This design was run with a modified .lib file in place of the original IHP SG13G2 PDK's. Gate delays, capacitances and power were changed (see the excerpt below), so these are not the results of the original IHP SG13G2. The PDK's .lef, .gds and wire RC files are unchanged.

`src/rtl/addsub_arbiter_pkg.sv`:
```
// addsub_arbiter_pkg: shared word size, op encodings and default sizing
package addsub_arbiter_pkg;
  localparam int WORD = 32;
  localparam logic OP_ADD = 1'b0;
  localparam logic OP_SUB = 1'b1;
  localparam int NREQ_DEF = 4;
  localparam int LAT_DEF = 7;
endpackage

```
`src/rtl/addsub_arbiter_rr.sv`:
```
// rr_arbiter: round-robin pick of the first request at or after ptr
module rr_arbiter #(
  parameter int NREQ = 4,
  parameter int IDW = $clog2(NREQ)
) (
  input  logic [NREQ-1:0] req_i,
  input  logic [IDW-1:0]  ptr_i,
  output logic [NREQ-1:0] gnt_o,
  output logic [IDW-1:0]  id_o
);
  logic [IDW-1:0] j;
  // scan from the far end back toward ptr so the nearest request wins
  always_comb begin
    id_o = '0;
    j = '0;
    for (int k = NREQ - 1; k >= 0; k--) begin
      j = IDW'((int'(ptr_i) + k) % NREQ);
      if (req_i[j]) id_o = j;
    end
    gnt_o = |req_i ? NREQ'(1) << id_o : '0;
  end
endmodule

```
`src/rtl/addsub_arbiter.sv`:
```
// addsub_arbiter: shares one pipelined fpadd among NREQ requesters,
// tagging each grant so its result returns to the owner LAT+2 cycles later.
module addsub_arbiter
  import addsub_arbiter_pkg::*;
#(
  parameter int NREQ = NREQ_DEF,
  parameter int LAT = LAT_DEF
) (
  input  logic                 clk,
  input  logic                 rst,
  input  logic [NREQ-1:0]      req_valid,
  output logic [NREQ-1:0]      req_ready,
  input  logic [NREQ*WORD-1:0] req_a,
  input  logic [NREQ*WORD-1:0] req_b,
  input  logic [NREQ-1:0]      req_op,
  output logic [WORD-1:0]      fu_a,
  output logic [WORD-1:0]      fu_b,
  output logic                 fu_op,
  output logic                 fu_ce,
  input  logic [WORD-1:0]      fu_result,
  output logic [NREQ-1:0]      rsp_valid,
  output logic [WORD-1:0]      rsp_result
);
  localparam int IDW = $clog2(NREQ);
  logic [IDW-1:0] ptr_q, ptr_d, win_id;
  logic [NREQ-1:0] gnt;
  logic granted;
  logic [LAT:0] tv_q;
  logic [IDW-1:0] tid_q [LAT+1];
  rr_arbiter #(.NREQ(NREQ), .IDW(IDW)) u_rr (
    .req_i(req_valid),
    .ptr_i(ptr_q),
    .gnt_o(gnt),
    .id_o(win_id)
  );
  assign req_ready = rst ? '0 : gnt;
  assign granted = |req_ready;
  assign fu_ce = ~rst;
  assign ptr_d = granted ? (win_id == IDW'(NREQ - 1) ? '0 : win_id + 1'b1) : ptr_q;
  // tags mirror the fpadd pipe; reset drops them so stale results never surface
  always_ff @(posedge clk) begin
    if (rst) begin
      ptr_q <= '0;
      tv_q <= '0;
      fu_a <= '0;
      fu_b <= '0;
      fu_op <= OP_ADD;
      rsp_valid <= '0;
      rsp_result <= '0;
    end else begin
      ptr_q <= ptr_d;
      tv_q <= {tv_q[LAT-1:0], granted};
      tid_q[0] <= win_id;
      for (int s = 1; s <= LAT; s++) tid_q[s] <= tid_q[s-1];
      if (granted) begin
        fu_a <= req_a[WORD*win_id +: WORD];
        fu_b <= req_b[WORD*win_id +: WORD];
        fu_op <= req_op[win_id];
      end
      rsp_valid <= tv_q[LAT] ? NREQ'(1) << tid_q[LAT] : '0;
      if (tv_q[LAT]) rsp_result <= fu_result;
    end
  end
endmodule

```
`config.mk`:
```
export PLATFORM = ihp-sg13g2
export DESIGN_NAME = addsub_arbiter
export DESIGN_NICKNAME = d
export VERILOG_FILES = /design/src/rtl/addsub_arbiter_pkg.sv /design/src/rtl/addsub_arbiter_rr.sv /design/src/rtl/addsub_arbiter.sv
export SDC_FILE = /design/constraint.sdc
export NUM_CORES = 1
export LEC_CHECK = 0
export ABC_AREA = 1
export BUFFER_PORTS_ARGS = -buffer_cell sg13g2_buf_4
export CELL_PAD_IN_SITES_DETAIL_PLACEMENT = 1
export CELL_PAD_IN_SITES_GLOBAL_PLACEMENT = 2
export CORE_MARGIN = 22
export CORE_UTILIZATION = 26
export CTS_CLUSTER_DIAMETER = 40
export DETAILED_ROUTE_END_ITERATION = 10
export LIB_FILES = /design/modified/sg13g2_stdcell_typ_1p20V_25C.lib
export MAX_ROUTING_LAYER = Metal4
export PLACE_DENSITY_LB_ADDON = 0.1
export SYNTH_ARGS = -nofsm -noshare
export SYNTH_HDL_FRONTEND = slang
export SYNTH_HIERARCHICAL = 1
export SYNTH_SLANG_ARGS = --single-unit
```
`constraint.sdc`:
```
create_clock -name clk -period 2.7 [get_ports clk]
set_clock_uncertainty 0.2 [all_clocks]
set_input_delay 0.81 -clock clk [delete_from_list [all_inputs] [get_ports clk]]
set_output_delay 0.81 -clock clk [all_outputs]
set_load 0.05 [all_outputs]
```
`ihp-sg13g2_excerpts/config.mk`:
```
# Some lines of ihp-sg13g2/config.mk
# A value set with ?= is a default, which the design's own settings replace.
export DONT_USE_CELLS += \
sg13g2_lgcp_1 \
sg13g2_sighold \
sg13g2_slgcp_1 \
sg13g2_dfrbp_2
export MIN_ROUTING_LAYER    ?= Metal2
export MAX_ROUTING_LAYER    ?= Metal5
```
`ihp-sg13g2_excerpts/tech.lef`:
```
# Some lines of ihp-sg13g2/lef/sg13g2_tech.lef
LAYER Metal2
  TYPE ROUTING ;
  DIRECTION VERTICAL ;
  PITCH 0.48 ;
  WIDTH 0.20 ;
END Metal2
LAYER Metal3
  TYPE ROUTING ;
  DIRECTION HORIZONTAL ;
  PITCH 0.42 ;
  WIDTH 0.20 ;
END Metal3
LAYER Metal4
  TYPE ROUTING ;
  DIRECTION VERTICAL ;
  PITCH 0.48 ;
  WIDTH 0.20 ;
END Metal4
LAYER Metal5
  TYPE ROUTING ;
  DIRECTION HORIZONTAL ;
  PITCH 0.42 ;
  WIDTH 0.20 ;
END Metal5
# Some lines of ihp-sg13g2/lef/sg13g2_stdcell.lef
SITE CoreSite
  CLASS CORE ;
  SIZE 0.48 BY 3.78 ;
END CoreSite
```
`ihp-sg13g2_excerpts/setRC.tcl`:
```
# Some lines of ihp-sg13g2/setRC.tcl
# Resistance in kohm and capacitance in pF, per um of wire. Final timing uses extracted values instead.
set_layer_rc -layer Metal2 -resistance 2.53519E-03 -capacitance 1.69121E-04
set_layer_rc -layer Metal3 -resistance 1.54329E-03 -capacitance 1.82832E-04
set_layer_rc -layer Metal4 -resistance 6.31424E-04 -capacitance 1.66454E-04
set_layer_rc -layer Metal5 -resistance 6.84051E-04 -capacitance 8.57431E-05
set_wire_rc -signal -resistance 2.07259E-03 -capacitance 1.73072E-04
set_wire_rc -clock -resistance 2.48603E-03 -capacitance 1.44812E-04
```
`ihp-sg13g2_excerpts/modified/cells.lib`:
```
/* Modified .lib (not the original IHP SG13G2 values) */
/* Excerpt of the modified library that the flow read. It holds, for a selection of cell families,
   the type with the most total area after synthesis of the first run. Some cells of the worst setup
   path after synthesis of the first run are included. Delay tables are given for some arcs of that
   path, cut to the rows and columns near its slews and loads. Further tables are examples, with
   their first few index points only. Everything else is left out. */
/* /design/modified/sg13g2_stdcell_typ_1p20V_25C.lib (modified) */
library (sg13g2_stdcell_typ_1p20V_25C) {
  delay_model : table_lookup;
  capacitive_load_unit (1,pf);
  leakage_power_unit : "1pW";
  time_unit : "1ns";
  voltage_unit : "1V";
  input_threshold_pct_fall : 50;
  input_threshold_pct_rise : 50;
  nom_voltage : 1.2;
  output_threshold_pct_fall : 50;
  output_threshold_pct_rise : 50;
  slew_lower_threshold_pct_fall : 20;
  slew_lower_threshold_pct_rise : 20;
  slew_upper_threshold_pct_fall : 80;
  slew_upper_threshold_pct_rise : 80;
  power_lut_template (POWER_7x7ds1) {
    variable_1 : input_transition_time;
    variable_2 : total_output_net_capacitance;
  }
  lu_table_template (TIMING_DELAY_7x7ds1) {
    variable_1 : input_net_transition;
    variable_2 : total_output_net_capacitance;
  }
  power_lut_template (passive_POWER_7x1ds1) {
    variable_1 : input_transition_time;
  }
  cell (sg13g2_a21oi_1) {
    area : 9.072;
    cell_leakage_power : 149.965;
    pin (Y) {
      direction : "output";
      function : "!((A1*A2)+B1)";
      timing () {
        related_pin : "A1";
        timing_sense : negative_unate;
        timing_type : combinational;
        cell_rise (TIMING_DELAY_7x7ds1) {
          index_1 ("0.0186, 0.0966, 0.174");
          index_2 ("0.001, 0.0234");
          values ( \
            "0.0304916, 0.116157", \
            "0.0472211, 0.137255", \
            "0.0563788, 0.154994" \
          );
        }
      }
    }
    pin (A1) {
      direction : "input";
      capacitance : 0.00358656;
    }
    pin (A2) {
      direction : "input";
      capacitance : 0.00362889;
    }
    pin (B1) {
      direction : "input";
      capacitance : 0.00342517;
    }
  }
  cell (sg13g2_buf_16) {
    area : 45.36;
    cell_leakage_power : 1897.98;
    pin (X) {
      direction : "output";
      function : "A";
      timing () {
        related_pin : "A";
        timing_sense : positive_unate;
        timing_type : combinational;
        cell_rise (TIMING_DELAY_7x7ds1) {
          index_1 ("0.0186, 0.0966, 0.174");
          index_2 ("0.001, 0.3744");
          values ( \
            "0.0414175, 0.0961571", \
            "0.0692714, 0.124894", \
            "0.0873392, 0.144454" \
          );
        }
      }
    }
    pin (A) {
      direction : "input";
      capacitance : 0.0216534;
    }
  }
  cell (sg13g2_dfrbpq_1) {
    area : 48.9888;
    cell_leakage_power : 474.78;
    pin (Q) {
      direction : "output";
      function : "IQ";
      timing () {
        related_pin : "CLK";
        timing_sense : non_unate;
        timing_type : rising_edge;
        cell_rise (TIMING_DELAY_7x7ds1) {
          index_1 ("0.0186, 0.0966");
          index_2 ("0.001, 0.0234, 0.039");
          values ( \
            "0.167254, 0.237065, 0.283413", \
            "0.207455, 0.277881, 0.324353" \
          );
        }
      }
    }
    pin (CLK) {
      direction : "input";
      capacitance : 0.0026312;
      internal_power () {
        rise_power (passive_POWER_7x1ds1) {
          index_1 ("0.0186, 0.0966, 0.174");
          values ( \
            "0.00950025, 0.00916803, 0.00919073" \
          );
        }
      }
    }
    pin (D) {
      direction : "input";
      capacitance : 0.00134864;
    }
    pin (RESET_B) {
      direction : "input";
      capacitance : 0.00483233;
    }
    ff (IQ,IQN) {
      clear : "RESET_B'";
      clocked_on : "CLK";
      next_state : "D";
    }
  }
  cell (sg13g2_inv_1) {
    area : 5.4432;
    cell_leakage_power : 72.4537;
    pin (Y) {
      direction : "output";
      function : "!(A)";
      timing () {
        related_pin : "A";
        timing_sense : negative_unate;
        timing_type : combinational;
        cell_fall (TIMING_DELAY_7x7ds1) {
          index_1 ("0.0186, 0.0966");
          index_2 ("0.001, 0.0234, 0.039");
          values ( \
            "0.0151117, 0.0548326, 0.0810221", \
            "0.03016, 0.089566, 0.118166" \
          );
        }
      }
    }
    pin (A) {
      direction : "input";
      capacitance : 0.00378503;
    }
  }
  cell (sg13g2_mux2_1) {
    area : 18.144;
    cell_leakage_power : 261.119;
    pin (X) {
      direction : "output";
      function : "(!S*A0)+(S*A1)";
      timing () {
        related_pin : "A0";
        timing_sense : positive_unate;
        timing_type : combinational;
        cell_rise (TIMING_DELAY_7x7ds1) {
          index_1 ("0.0186, 0.0966");
          index_2 ("0.001, 0.0234");
          values ( \
            "0.0738744, 0.139909", \
            "0.107082, 0.173428" \
          );
        }
      }
    }
    pin (A0) {
      direction : "input";
      capacitance : 0.00394838;
    }
    pin (A1) {
      direction : "input";
      capacitance : 0.00409615;
    }
    pin (S) {
      direction : "input";
      capacitance : 0.00717144;
    }
  }
  cell (sg13g2_nand2_1) {
    area : 7.2576;
    cell_leakage_power : 88.5577;
    pin (Y) {
      direction : "output";
      function : "!(A*B)";
      internal_power () {
        related_pin : "B";
        rise_power (POWER_7x7ds1) {
          index_1 ("0.0186, 0.0966, 0.174");
          index_2 ("0.001, 0.0234");
          values ( \
            "0.00122762, 0.00132047", \
            "0.00113161, 0.0012348", \
            "0.00120483, 0.00119599" \
          );
        }
      }
    }
    pin (A) {
      direction : "input";
      capacitance : 0.00303023;
    }
    pin (B) {
      direction : "input";
      capacitance : 0.00312703;
    }
  }
  cell (sg13g2_nand2_2) {
    area : 10.8864;
    pin (Y) {
      direction : "output";
      function : "!(A*B)";
      timing () {
        related_pin : "A";
        timing_sense : negative_unate;
        timing_type : combinational;
        cell_rise (TIMING_DELAY_7x7ds1) {
          index_1 ("0.0186, 0.0966");
          index_2 ("0.001, 0.0468");
          values ( \
            "0.0128802, 0.0546167", \
            "0.0245523, 0.0814918" \
          );
        }
      }
    }
    pin (A) {
      direction : "input";
      capacitance : 0.0058712;
    }
    pin (B) {
      direction : "input";
      capacitance : 0.00599879;
    }
  }
  cell (sg13g2_nand3_1) {
    area : 9.072;
    pin (Y) {
      direction : "output";
      function : "!(A*B*C)";
      timing () {
        related_pin : "B";
        timing_sense : negative_unate;
        timing_type : combinational;
        cell_rise (TIMING_DELAY_7x7ds1) {
          index_1 ("0.0186, 0.0966");
          index_2 ("0.001, 0.0234");
          values ( \
            "0.0186084, 0.05865", \
            "0.0359396, 0.0859465" \
          );
        }
      }
    }
    pin (A) {
      direction : "input";
      capacitance : 0.00302376;
    }
    pin (B) {
      direction : "input";
      capacitance : 0.00315996;
    }
    pin (C) {
      direction : "input";
      capacitance : 0.00312813;
    }
  }
  cell (sg13g2_nor2_1) {
    area : 7.2576;
    cell_leakage_power : 125.214;
    pin (Y) {
      direction : "output";
      function : "!(A+B)";
      timing () {
        related_pin : "B";
        timing_sense : negative_unate;
        timing_type : combinational;
        cell_rise (TIMING_DELAY_7x7ds1) {
          index_1 ("0.0186, 0.0966");
          index_2 ("0.001, 0.0234");
          values ( \
            "0.022684, 0.107446", \
            "0.0373237, 0.13004" \
          );
        }
      }
      internal_power () {
        related_pin : "B";
        rise_power (POWER_7x7ds1) {
          index_1 ("0.0186, 0.0966");
          index_2 ("0.001, 0.0234");
          values ( \
            "0.00242614, 0.00287993", \
            "0.00233554, 0.00260482" \
          );
        }
      }
    }
    pin (A) {
      direction : "input";
      capacitance : 0.0035576;
    }
    pin (B) {
      direction : "input";
      capacitance : 0.0034153;
    }
  }
  cell (sg13g2_nor2b_1) {
    area : 9.072;
    pin (Y) {
      direction : "output";
      function : "!(A+!B_N)";
      timing () {
        related_pin : "B_N";
        timing_sense : positive_unate;
        timing_type : combinational;
        cell_rise (TIMING_DELAY_7x7ds1) {
          index_1 ("0.0186, 0.0966");
          index_2 ("0.039, 0.0648, 0.108");
          values ( \
            "0.187516, 0.282472, 0.441558", \
            "0.209316, 0.304367, 0.463436" \
          );
        }
      }
    }
    pin (A) {
      direction : "input";
      capacitance : 0.00342047;
    }
    pin (B_N) {
      direction : "input";
      capacitance : 0.00265114;
    }
  }
  cell (sg13g2_nor3_1) {
    area : 9.072;
    pin (Y) {
      direction : "output";
      function : "!(A+B+C)";
      timing () {
        related_pin : "C";
        timing_sense : negative_unate;
        timing_type : combinational;
        cell_rise (TIMING_DELAY_7x7ds1) {
          index_1 ("0.0186, 0.0966");
          index_2 ("0.001, 0.0234");
          values ( \
            "0.0351808, 0.163778", \
            "0.0511539, 0.182605" \
          );
        }
      }
    }
    pin (A) {
      direction : "input";
      capacitance : 0.00352285;
    }
    pin (B) {
      direction : "input";
      capacitance : 0.00353604;
    }
    pin (C) {
      direction : "input";
      capacitance : 0.00339155;
    }
  }
  cell (sg13g2_o21ai_1) {
    area : 9.072;
    cell_leakage_power : 169.698;
    pin (Y) {
      direction : "output";
      function : "!((A1+A2)*B1)";
      timing () {
        related_pin : "A1";
        timing_sense : negative_unate;
        timing_type : combinational;
        cell_rise (TIMING_DELAY_7x7ds1) {
          index_1 ("0.0186, 0.0966");
          index_2 ("0.001, 0.0234");
          values ( \
            "0.0554784, 0.18561", \
            "0.0791391, 0.212507" \
          );
        }
      }
    }
    pin (A1) {
      direction : "input";
      capacitance : 0.00350641;
    }
    pin (A2) {
      direction : "input";
      capacitance : 0.00347422;
    }
    pin (B1) {
      direction : "input";
      capacitance : 0.00333802;
    }
  }
  cell (sg13g2_tiehi) {
    area : 7.2576;
    cell_leakage_power : 85.3572;
    pin (L_HI) {
      direction : "output";
      function : "1";
    }
  }
}
```
The following results are with the modified .lib, not the original.
; ---- Word level (Yosys, flattened, before mapping)
; Memories as Yosys holds them, arrays and structs flattened.
; Index checks and enable logic that the tools add are counted.
[word_totals]
register_bits = 111
ram_bits = 16
in_bits = 298
n_memories = 1
[classes]
addsub = 4
n_lt_le_gt_ge = 5
eq_ne = 1
shifts = 4
muxes = 18
n_bitwise = 2
reduce_logical = 3
[memory_table]
columns = memory, words, word_bits, read_ports, rd_clocked_by_memory_dff, wr, line_no
row1 = tid_q, 8, 2, 8, 0, 8, addsub_arbiter.sv:29  ; logic [IDW-1:0] tid_q [LAT+1];
[ops]
columns = operator, count
row1 = 128-bit by 8-bit variable part select with 32-bit output, 2
row2 = "2-bit by 3-bit less-than comparator with 1-bit output, second input constant", 5
row3 = 1-bit binary-select mux with 2-bit select, 5
row4 = 2-bit two-way mux, 5
row5 = 4-bit two-way mux, 2
row6 = 4-bit OR reduction, 2
row7 = "1-bit by 2-bit left shift with 4-bit output, first input constant", 2
row8 = 1-bit two-way mux, 6
row9 = "2-bit by 1-bit adder with 2-bit output, second input constant", 2
row10 = "2-bit adder, second input constant", 2
row11 = "2-bit equality test, second input constant", 1
row12 = 1-bit inverter, 2
row13 = 2-bit OR reduction, 1

; ---- Longest topological paths before layout
; Gate-level depths: netlist of the first run.
[logic_depth]
depth_word = 11
mapped_depth = 19
depth_no_buf = 16

; ---- By module
; The synthesis of the first run kept the hierarchy.
[modules_own_cells]
columns = module, n_inst, cells_per_inst, area_each_um2, seq_area_each_um2
row1 = addsub_arbiter, 1, 1285, 15387.9, 6221.6
row2 = rr_arbiter, 1, 59, 488.1, 0.0

; ---- Least setup slack after synthesis of the first run
; No wires, ideal clock.
[synth_timing]
path_kind = input-to-output
start = in req_valid[3]
end = out req_ready[0]
arrival_ns = 1.389
t_required_ns = 1.690
path_slack_ns = 0.301
path_stages = 9
n_path_buf = 0
cell_sequence = inv_2 > nand2_2 > inv_1 > nor3_1 > nor2_2 > nand3_1 > nand2_2 > nor2_1 > nor2b_1
[synth_via]
elab_chain_cells = 9
[synth_rtl]
columns = element, line_no
row1 = start: declaration, addsub_arbiter.sv:11  ; input logic [NREQ-1:0] req_valid,
row2 = 1-bit binary-select mux with 2-bit select, addsub_arbiter_rr.sv:18  ; if (req_i[j]) id_o = j;
row3 = 1-bit two-way mux (not written as such), addsub_arbiter_rr.sv:18
row4 = 2-bit two-way mux (3 in a row), addsub_arbiter_rr.sv:18
row5 = 2-bit two-way mux (*), addsub_arbiter_rr.sv:18
row6 = net win_id[0], addsub_arbiter.sv:25  ; logic [IDW-1:0] ptr_q, ptr_d, win_id;
row7 = 1-bit by 2-bit left shift with 4-bit output (*), addsub_arbiter_rr.sv:20  ; gnt_o = |req_i ? NREQ'(1) << id_o : '0;
row8 = 4-bit two-way mux (*), addsub_arbiter_rr.sv:20
row9 = net gnt[0], addsub_arbiter.sv:26  ; logic [NREQ-1:0] gnt;
row10 = 4-bit two-way mux (*), addsub_arbiter.sv:36  ; assign req_ready = rst ? '0 : gnt;
row11 = end: declaration, addsub_arbiter.sv:12  ; output logic [NREQ-1:0] req_ready,
; Mark *: on every way through the listed nets, which the timed path passes. The rest lies on a longest branch. The select of a mux whose other input is x is not followed.

; ---- Worst setup path after layout of the first run
; Same ends and word-level chain as after synthesis.

; ---- The excerpt's cells in the synthesized netlist of the first run
[synth_cells_by_type]
columns = cell_type, count, area_um2
row1 = dfrbpq_1, 127, 6221.6
row2 = nand2_1, 545, 3955.4
row3 = nor2_1, 255, 1850.7
row4 = inv_1, 113, 615.1
row5 = a21oi_1, 41, 372.0
row6 = o21ai_1, 32, 290.3
row7 = buf_16, 6, 272.2
row8 = nand2_2, 15, 163.3
row9 = mux2_1, 8, 145.2
row10 = nor2b_1, 11, 99.8
row11 = nand3_1, 6, 54.4
row12 = nor3_1, 2, 18.1
row13 = tiehi, 1, 7.3
row14 = other types (10), 182, 1810.8
row15 = all cells, 1344, 15876.0

; ---- Cell delays on the worst setup path before layout of the first run
; No wires, ideal clock.
[synth_launch]
path_kind = input-to-output
input_arrival_ns = 0.8100
[synth_arcs]
columns = cell_type, arc, edge_in_out, input_slew_ns, fanout, output_load_pF, cell_delay_ns
row1 = inv_2, A to Y, rise to fall, 0.0000, 4, 0.0154, 0.0215
row2 = nand2_2, A to Y, fall to rise, 0.0197, 2, 0.0071, 0.0187
row3 = inv_1, A to Y, rise to fall, 0.0351, 1, 0.0033, 0.0228
row4 = nor3_1, C to Y, fall to rise, 0.0153, 2, 0.0102, 0.0874
row5 = nor2_2, B to Y, rise to fall, 0.1063, 3, 0.0118, 0.0411
row6 = nand3_1, B to Y, fall to rise, 0.0272, 1, 0.0062, 0.0302
row7 = nand2_2, B to Y, rise to fall, 0.0322, 3, 0.0174, 0.0467
row8 = nor2_1, B to Y, fall to rise, 0.0416, 2, 0.0089, 0.0579
row9 = nor2b_1, B_N to Y, rise to rise, 0.0605, 2, 0.0535, 0.2527
[synth_capture]
arrival_ns = 1.3889
t_required_ns = 1.6900
path_slack_ns = 0.3011

The following results are with the modified .lib, not the original.
==> results of run 1 <==
==> metal layers <==
metal | part of all wire (%) | vias to the layer above
Metal1 | - | 5202
Metal2 | 48 | 3966
Metal5 | 0 | -
Metal4 | 0.72 | 0
Metal3 | 51 | 18
==> kinds of logic (layout without fill, tap and decap cells) <==
group | after synthesis | after routing | synth area share [%]
flip-flops | 127 | 127 | 39.2
AO/OA/AOI/OAI | 73 | 73 | 4.17
AND/OR/NAND/NOR | 935 | 935 | 44.9
multiplexers | 8 | 8 | 0.914
other | 1 | 127 | 0.0457
buffers and inverters | 200 | 696 | 10.8
==> metrics by stage <==
stage               power (mW)  utilization (%)  hold slack [ps]  std cells  setup slack (ps)
finish                    11.7             39.6             40.9       1966               207
detailed placement        9.06             37.2             42.7       1916               191
global route              12.7             39.6             21.4       1966               129
global placement          9.00             37.2             41.3       1916               217
floorplan                 7.54                -             37.1       1470               301
CTS                       11.9             39.6             10.5       1966               187
==> sequential cells by signal (all words and copies together) (netlist names) <==
signal and flops:
tv_q 8, fu_a 32, fu_b 32, fu_op 1, rsp_valid 4, ptr_q 2, rsp_result 32, tid_q 16
==> power by group through the flow <==
| stage | clock network [mW] | logic (mW) | registers [mW] |
|---|---|---|---|
| final | 2.77 | 5.92 | 2.98 |
| after global routing | 2.93 | 6.78 | 3.02 |
| after CTS | 2.83 | 6.09 | 2.99 |
| after detailed placement | 0 | 6.06 | 3.00 |
| after global placement | 0 | 6.01 | 2.99 |
| after floorplan | 0 | 4.06 | 3.48 |
==> worst min path at each step <==
| stage | from | endpoint | slack (ps) | cells after the start |
|---|---|---|---|---|
| 2_1_floorplan | tv_q[0] | tv_q[1] | 40 | 1 |
| 3_3_place_gp | tv_q[2] | tv_q[3] | 40 | 1 |
| 3_5_place_dp | tv_q[3] | tv_q[4] | 40 | 1 |
| 4_1_cts | tv_q[0] | tv_q[1] | 10 | 1 |
| 5_1_grt | tv_q[0] | tv_q[1] | 20 | 1 |
| 6_report | tv_q[0] | tv_q[1] | 40 | 1 |
==> synthesized netlist by cell type (6+ instances only) <==
library cell,instances
buf_2,26
nor2_1,255
nor2_2,31
buf_16,6
buf_4,7
o21ai_1,32
nand2_1,545
dfrbpq_1,127
a21oi_1,41
mux2_1,8
nand2b_1,65
nand3_1,6
buf_8,8
inv_1,113
nand2_2,15
buf_1,34
nor2b_1,11
==> area by class of cell <==
type,count,area share [%]
clock buffer,50,6.29
inverter,119,2.77
multi-input combinational,1016,33.0
sequential,127,25.9
tie,127,3.84
timing repair buffer,527,28.2
==> flow_summary.toml, run 1 <==
[run_status]
outcome = "finished with violations"
violations = "max-fanout violations"

[route]
wl_um = 51100
detail_route.iter0.violations = 214
wire_per_inst_um = 26.0
routedLengthmetal2_um = 24800
wl_metal4_um = 370
drtPass1Iterations = 4
ant_nets = 0
vias = 9186
route.detailed.drc = 0
viasPerCell = 4.67
routed-wl-metal3_um = 26000

[layout]
final_cell_mix = "nand2_1, buf_4, nor2_1, dfrbpq_1, tiehi"
drive_gt1_share_pct = 25.8
syn2layout_area_growth_pct = 51.4
stdcell_area_um2 = 24000
multi_input_area_um2 = 7940
final_common_cell = "nand2_1"
fin_nets = 2265
seq_area_um2 = 6220
antennaDiodeCount = 0
nFillCells = 4577

[floorplan]
fp-row-count = 65
io_pins = 404
die-area_um2 = 84700
fp.dieH_um = 291
die_w_um = 291
core_um2 = 60600
taps = 0
initial_core_util_pct = 26.2

[clock_tree]
clk_pin_slew_ps = 20
cts_tree = "built"
cts_htree_levels = 5
cts_inserted_buffers = 49
ctsHoldBuffers = 0
cts_resized = 0
clk_path_buf_depth = 3
cts.sinks = 127
clk_latency_ps = 290
cts_root_buffer = "buf_8"
cts_setup_buffers = 0

[worst_setup_path]
crit_family = "simple AND/OR/NAND/NOR gates"
worst_ep_arrival_time_ps = 1480
path_buf_inv = 4
critical_path.cell_chain = "buf_4 > inv_2 > nand2_2 > inv_1 > nor3_1 > nor2_2 > nand3_1 > nand2_2 > nor2_1 > nor2b_1 > buf_4"
cp_num_cells = 11
crit_end = "req_ready[0]"
timing.rr.start = "ptr_q[0]"
crit_type = "input pin to output pin"
cp_slowest_cell = "nor3_1"
reg2reg_slack_ps = 800
slowest_delay_ps = 110
critPathRequiredTime_ps = 1690
worst_r2r_endpoint = "fu_a[1]"
reg2reg_depth = 20
crit_fanout = 7
startpoint = "req_valid[3]"
endpoint_kind = "output pin"
critPathLaunchType = "input pin"

[global_routing]
grt_pass1_wl_um = 76300
grt-ovfl-total = 0
grtUsagemetal2_pct = 17.4
grt_pass1_vias = 10800
antenna_found_initial = 0
grt.total_usage_pct = 11.0
use_metal4_pct = 0
gr-max-usage-layer = "Metal2"
grtUsagemetal3_pct = 14.7
grt_max_degree = 17

[synthesis]
synth_cell_types = 23
syn_area_per_cell_um2 = 11.8
ys_seq_area_share_pct = 39.2
synth_seq_cells = 127
syn_area_um2 = 15900
synth.area.top_cells = "dfrbpq_1, nand2_1, nor2_1, inv_1, nand2b_1"
synth_area_leader_cell = "dfrbpq_1"
syn_inst = 1344
synth_top_flop_cell = "dfrbpq_1"
synth_top_area_share_pct = 39.2
yosysWarnings = 4

[pwr]
leakagePower_nw = 3260
powerDensity_nw_per_um2 = 486
vdd_drop_max_uv = 15500
switching_power_mw = 4.91
p_int_mw = 6.75
power_frac_comb_pct = 50.7
swShare_pct = 42.1
seqPwrFrac_pct = 25.5
power.clock.fraction_pct = 23.8

[timing]
worstMarginPinSlew_ps = 185
period_share_pct = 92.3
fin_tns_setup_ps = 0
finalHoldViolCount = 0
fmax_mhz = 401
drv_fanout = 1
slew_violations = 0
final-setup-viol-count = 0
rsz0062_at_grt = "false"
max_slew_margin_pct = 92.6
fin_crit_ps = 2490

[flow_run]
max-cap-violations = 0

[placement]
globalplace.congestion = 0.767
port_buffers = 403
placed_cell_area_um2 = 22500
hpwl_um = 43800

[worst_hold_path]
hp-class = "register to register"
(Power assumes the default switching activity.)
==> inputs of run 2 (changes only) <==
--- a/config.mk
+++ b/config.mk
@@ -9,6 +9,7 @@
 export BUFFER_PORTS_ARGS = -buffer_cell sg13g2_buf_4
 export CELL_PAD_IN_SITES_DETAIL_PLACEMENT = 1
 export CELL_PAD_IN_SITES_GLOBAL_PLACEMENT = 2
+export CORE_ASPECT_RATIO = 1.2
 export CORE_MARGIN = 22
 export CORE_UTILIZATION = 26
 export CTS_CLUSTER_DIAMETER = 40
The following results are with the modified .lib, not the original.
==> run 2 against run 1 <==
  * The flow still finishes with violations (max-fanout violations)
  * Total power about the same
  * Clock-buffer cell count unchanged
  * Non-clock buffer count down 1
  * Utilization up 0.15 points
  * Sequential power about the same
  * Register-to-register slack worse by 40 ps
  * Via count up 0.64%
==> flow_summary.toml, run 2 (synthesis gave the netlist of run 1 again) <==
[floorplan]
io_pins = 404
core_um2 = 60400
initial_core_util_pct = 26.3
fp-row-count = 71
die-area_um2 = 84800
taps = 0
fp.dieH_um = 315
die_w_um = 270

[route]
detail_route.iter0.violations = 369
ant_nets = 0
viasPerCell = 4.70
wl_um = 51700
route.detailed.drc = 0
drtPass1Iterations = 4
wire_per_inst_um = 26.3
vias = 9245

[worst_setup_path]
crit_fanout = 4
cpMostUsedCell = "nand2_1"
timing.rr.start = "ptr_q[0]"
critPathRequiredTime_ps = 1690
path_buf_inv = 4
slowest_delay_ps = 120
cp_num_cells = 12
reg2reg_depth = 21
crit_end = "req_ready[1]"
reg2reg_slack_ps = 760
startpoint = "req_valid[2]"
cp_slowest_cell = "nor2b_1"
critical_path.cell_chain = "buf_4 > nor2_1 > inv_1 > nand3_1 > nand2_1 > nand2_1 > nand2_1 > nand2_2 > inv_1 > nor2_1 > nor2b_1 > buf_4"
worst_r2r_endpoint = "fu_a[16]"
crit_type = "input pin to output pin"
critPathLaunchType = "input pin"
worst_ep_arrival_time_ps = 1470
crit_family = "simple AND/OR/NAND/NOR gates"
endpoint_kind = "output pin"

[worst_hold_path]
hold_depth = 1
hp-class = "register to register"

[layout]
final_cell_mix = "nand2_1, buf_4, nor2_1, dfrbpq_1, tiehi"
fin_nets = 2264
final_common_cell = "nand2_1"
antennaDiodeCount = 0
reg_top3 = "fu_a (32), fu_b (32), rsp_result (32)"
stdcell_count = 1965
drive_gt1_share_pct = 26.4
syn2layout_area_growth_pct = 51.4
stdcell_area_um2 = 24000

[clock_tree]
clk_latency_ps = 290
cts_inserted_buffers = 49
cts.sinks = 127
cts_tree = "built"
cts_setup_buffers = 0
cts_resized = 0
clk_pin_slew_ps = 20
cts_root_buffer = "buf_8"
clk_path_buf_depth = 3
cts_htree_levels = 5
ctsHoldBuffers = 0

[placement]
dp_slack_ps = 196
port_buffers = 403
globalplace.congestion = 0.756
dp_cells = 1915
hpwl_um = 44200
placed_cell_area_um2 = 22500

[global_routing]
antenna_found_initial = 0
grtUsagemetal3_pct = 13.9
grt_pass1_vias = 10600
grt_pass1_wl_um = 76400
gr-max-usage-layer = "Metal2"
grt-ovfl-total = 0
use_metal4_pct = 0.0667
grtUsagemetal2_pct = 18.9
grt_max_degree = 17
grt.total_usage_pct = 11.2

[pwr]
vdd_drop_max_uv = 15700
leakagePower_nw = 3230
powerDensity_nw_per_um2 = 486

[timing]
fmax_mhz = 403
fin_tns_setup_ps = 0
slew_violations = 0
layout_setup_ws_ps = 217
final-setup-viol-count = 0
finalHoldViolCount = 0
fin_crit_ps = 2480
worstMarginPinSlew_ps = 201
drv_fanout = 1
period_share_pct = 91.9
max_slew_margin_pct = 92.0
rsz0062_at_grt = "false"

[run_status]
outcome = "finished with violations"
violations = "max-fanout violations"

[flow_run]
max-cap-violations = 0
run 2: cell count changes in the layout (fill, tap and decap cells not counted):
cell,previous run,this run
buf_1,122,111
buf_2,1,11
run 2: area by class of cell:
cell class              count  area [µm²]
inverters                 119         666
repair buffers            526        6790
fillers                  4587       36400
clock buffers              50        1510
multi-input cells        1016        7940
flip-flops and latches    127        6220
tie cells                 127         922
run 2: how the worst min path moves through the flow:
stage / from / end / slack, ps
2_1_floorplan: tv_q[0] / tv_q[1] / 40
3_3_place_gp: tv_q[6] / tv_q[7] / 40
3_5_place_dp: tv_q[0] / tv_q[1] / 40
4_1_cts: tv_q[0] / tv_q[1] / 30
5_1_grt: tv_q[0] / tv_q[1] / 20
6_report: tv_q[0] / tv_q[1] / 40
run 2: layer usage:
layer,vias to the layer above,wire (µm)
Metal5,-,0
Metal4,0,740
Metal3,44,24700
Metal2,4002,26200
Metal1,5199,-
run 2: power breakdown:
| part | internal [mW] | switching (mW) | total, mW |
|---|---|---|---|
| logic | 2.04 | 3.89 | 5.93 |
| registers | 2.79 | 0.184 | 2.98 |
| clock network | 1.95 | 0.819 | 2.77 |
| total | 6.79 | 4.89 | 11.7 |
run 2: stage by stage:
step / util (%) / hold slack, ps / power (mW)
CTS: 39.8 / 32.4 / 11.9
global route: 39.8 / 22.4 / 12.7
floorplan: - / 37.1 / 7.54
detailed placement: 37.3 / 41.3 / 9.07
finish: 39.8 / 37.0 / 11.7
global placement: 37.3 / 39.2 / 9.00
run 2: worst register-to-register path, stage by stage (launching register included):
cell      delay, ps
dfrbpq_1        230
buf_1           180
inv_4            60
nor2_2           60
nor2_1           30
nand2_1          30
nand2_2          30
nand2_2          30
nand3_1          50
nand2_2          40
buf_2           100
buf_1           130
buf_1           140
buf_1           140
buf_1           110
buf_1           110
nor2_1           40
nor2_1           30
nand2_1          30
nand2_1          30
nor2_1           20
nor2_1           30
==> inputs of run 3 (changes only) <==
--- a/config.mk
+++ b/config.mk
@@ -17,6 +17,7 @@
 export LIB_FILES = /design/modified/sg13g2_stdcell_typ_1p20V_25C.lib
 export MAX_ROUTING_LAYER = Metal4
 export PLACE_DENSITY_LB_ADDON = 0.1
+export REMOVE_ABC_BUFFERS = 1
 export SYNTH_ARGS = -nofsm -noshare
 export SYNTH_HDL_FRONTEND = slang
 export SYNTH_HIERARCHICAL = 1
The following results are with the modified .lib, not the original.
==> run 3 against run 2 <==
  * The flow still finishes with violations (max-fanout violations)
  * Wire length down 4.3%
  * Setup slack better by 34 ps
  * Clock power about the same
  * Sequential share of layout area about the same
  * First-iteration DRC count down 18%
  * Cell area about the same
  * Hold slack better by 6.4 ps
  * Non-clock buffer count up 4
  * Sequential cell count unchanged
  * Critical path type unchanged
  * Critical endpoint is now req_ready[0]
  * Largest power group unchanged
==> flow_summary.toml, run 3 (synthesis gave the netlist of run 1 again) <==
[timing]
period_share_pct = 90.7
timing.hold.ws_ps = 43.5
fmax_mhz = 408
rsz0062_at_grt = "false"
final-setup-viol-count = 0
fin_tns_setup_ps = 0
slew_violations = 0
max_slew_margin_pct = 92.7
worstMarginPinSlew_ps = 183
layout_setup_ws_ps = 251
fin_crit_ps = 2450
finalHoldViolCount = 0
drv_fanout = 1

[worst_setup_path]
crit_type = "input pin to output pin"
critPathLaunchType = "input pin"
critPathRequiredTime_ps = 1690
endpoint_kind = "output pin"
worst_ep_arrival_time_ps = 1440
crit_fanout = 4

[route]
route.detailed.drc = 0
ant_nets = 0
viasPerCell = 4.62
wl_metal4_um = 284
wire_per_inst_um = 25.1
routedLengthmetal2_um = 25900
detail_route.iter0.violations = 304
vias = 9088
routed-wl-metal3_um = 23200
wl_um = 49400
drtPass1Iterations = 4

[pwr]
vdd_drop_max_uv = 19800
p_total_mw = 11.6
powerDensity_nw_per_um2 = 483
leakagePower_nw = 3220

[run_status]
outcome = "finished with violations"
violations = "max-fanout violations"

[floorplan]
initial_core_util_pct = 26.3
fp.dieH_um = 315
die-area_um2 = 84800
io_pins = 404
die_w_um = 270
core_um2 = 60400
fp-row-count = 71
taps = 0

[global_routing]
grt_pass1_vias = 10600
gr-max-usage-layer = "Metal2"
grtUsagemetal3_pct = 13.2
grt-ovfl-total = 0
grtUsagemetal2_pct = 18.2
grt.total_usage_pct = 10.7
grt_max_degree = 17
grt_pass1_wl_um = 73900
use_metal4_pct = 0
antenna_found_initial = 0

[layout]
final_cell_mix = "nand2_1, buf_4, nor2_1, dfrbpq_1, tiehi"
utilization_pct = 39.8
nFillCells = 4599
antennaDiodeCount = 0
fin_nets = 2268
multi_input_area_um2 = 7940
final_common_cell = "nand2_1"
seq_area_um2 = 6220
syn2layout_area_growth_pct = 51.5
reg_top3 = "fu_a (32), fu_b (32), rsp_result (32)"
drive_gt1_share_pct = 26.1

[clock_tree]
clk_pin_slew_ps = 20
cts_setup_buffers = 0
cts.sinks = 127
cts_root_buffer = "buf_8"
cts_inserted_buffers = 49
cts_resized = 0
cts_tree = "built"
cts_htree_levels = 5
clk_path_buf_depth = 3
ctsHoldBuffers = 0
clk_latency_ps = 290

[worst_hold_path]
hp-class = "register to register"

[placement]
hpwl_um = 42700
globalplace.congestion = 0.755
port_buffers = 403
dp_slack_ps = 239

[flow_run]
max-cap-violations = 0
## run 3: cell types whose count changed in the layout (fill, tap and decap cells not counted)
| cell | previous run | this run |
|---|---|---|
| buf_1 | 111 | 119 |
| buf_2 | 11 | 7 |
| buf_4 | 404 | 405 |
| buf_8 | 34 | 33 |
## run 3: per-stage QoR
stage	instances	cell area [µm²]
after floorplan	1389	15700
after global placement	1919	22500
after detailed placement	1919	22500
after CTS	1969	24100
after global routing	1969	24100
final	1969	24100
## run 3: final cells by class
class                   instances  share of cell area [%]
flip-flops and latches        127                    25.9
repair buffers                530                    28.3
inverters                     119                    2.77
clock buffers                  50                    6.28
multi-input cells            1016                    33.0
tie cells                     127                    3.83
## run 3: per-layer routing
layer	part of all wire [%]	up-vias
Metal1	-	5213
Metal4	0.57	0
Metal5	0	-
Metal3	47	22
Metal2	52	3853
## run 3: power by group
| group | total, mW | switching, mW | internal, mW |
|---|---|---|---|
| logic | 5.90 | 3.87 | 2.03 |
| clock network | 2.75 | 0.795 | 1.95 |
| registers | 2.97 | 0.179 | 2.79 |
| total | 11.6 | 4.84 | 6.78 |
## run 3: final timing paths
path | start | to | slack, ps | cells after the start
worst max-delay path | req_valid[3] | req_ready[0] | 250 | 11
worst min-delay path | tv_q[0] | tv_q[1] | 40 | 1
worst max register to register | ptr_q[0] | fu_a[14] | 800 | 21
worst min register to register | tv_q[0] | tv_q[1] | 40 | 1
## run 3: critical path, stage by stage
cell and delay, ps:
buf_4 50, inv_2 30, nand2_2 20, inv_1 20, nor3_1 100, nor2_2 50, nand3_1 30, nand2_2 60
nor2_1 60, nor2b_1 90, buf_4 110
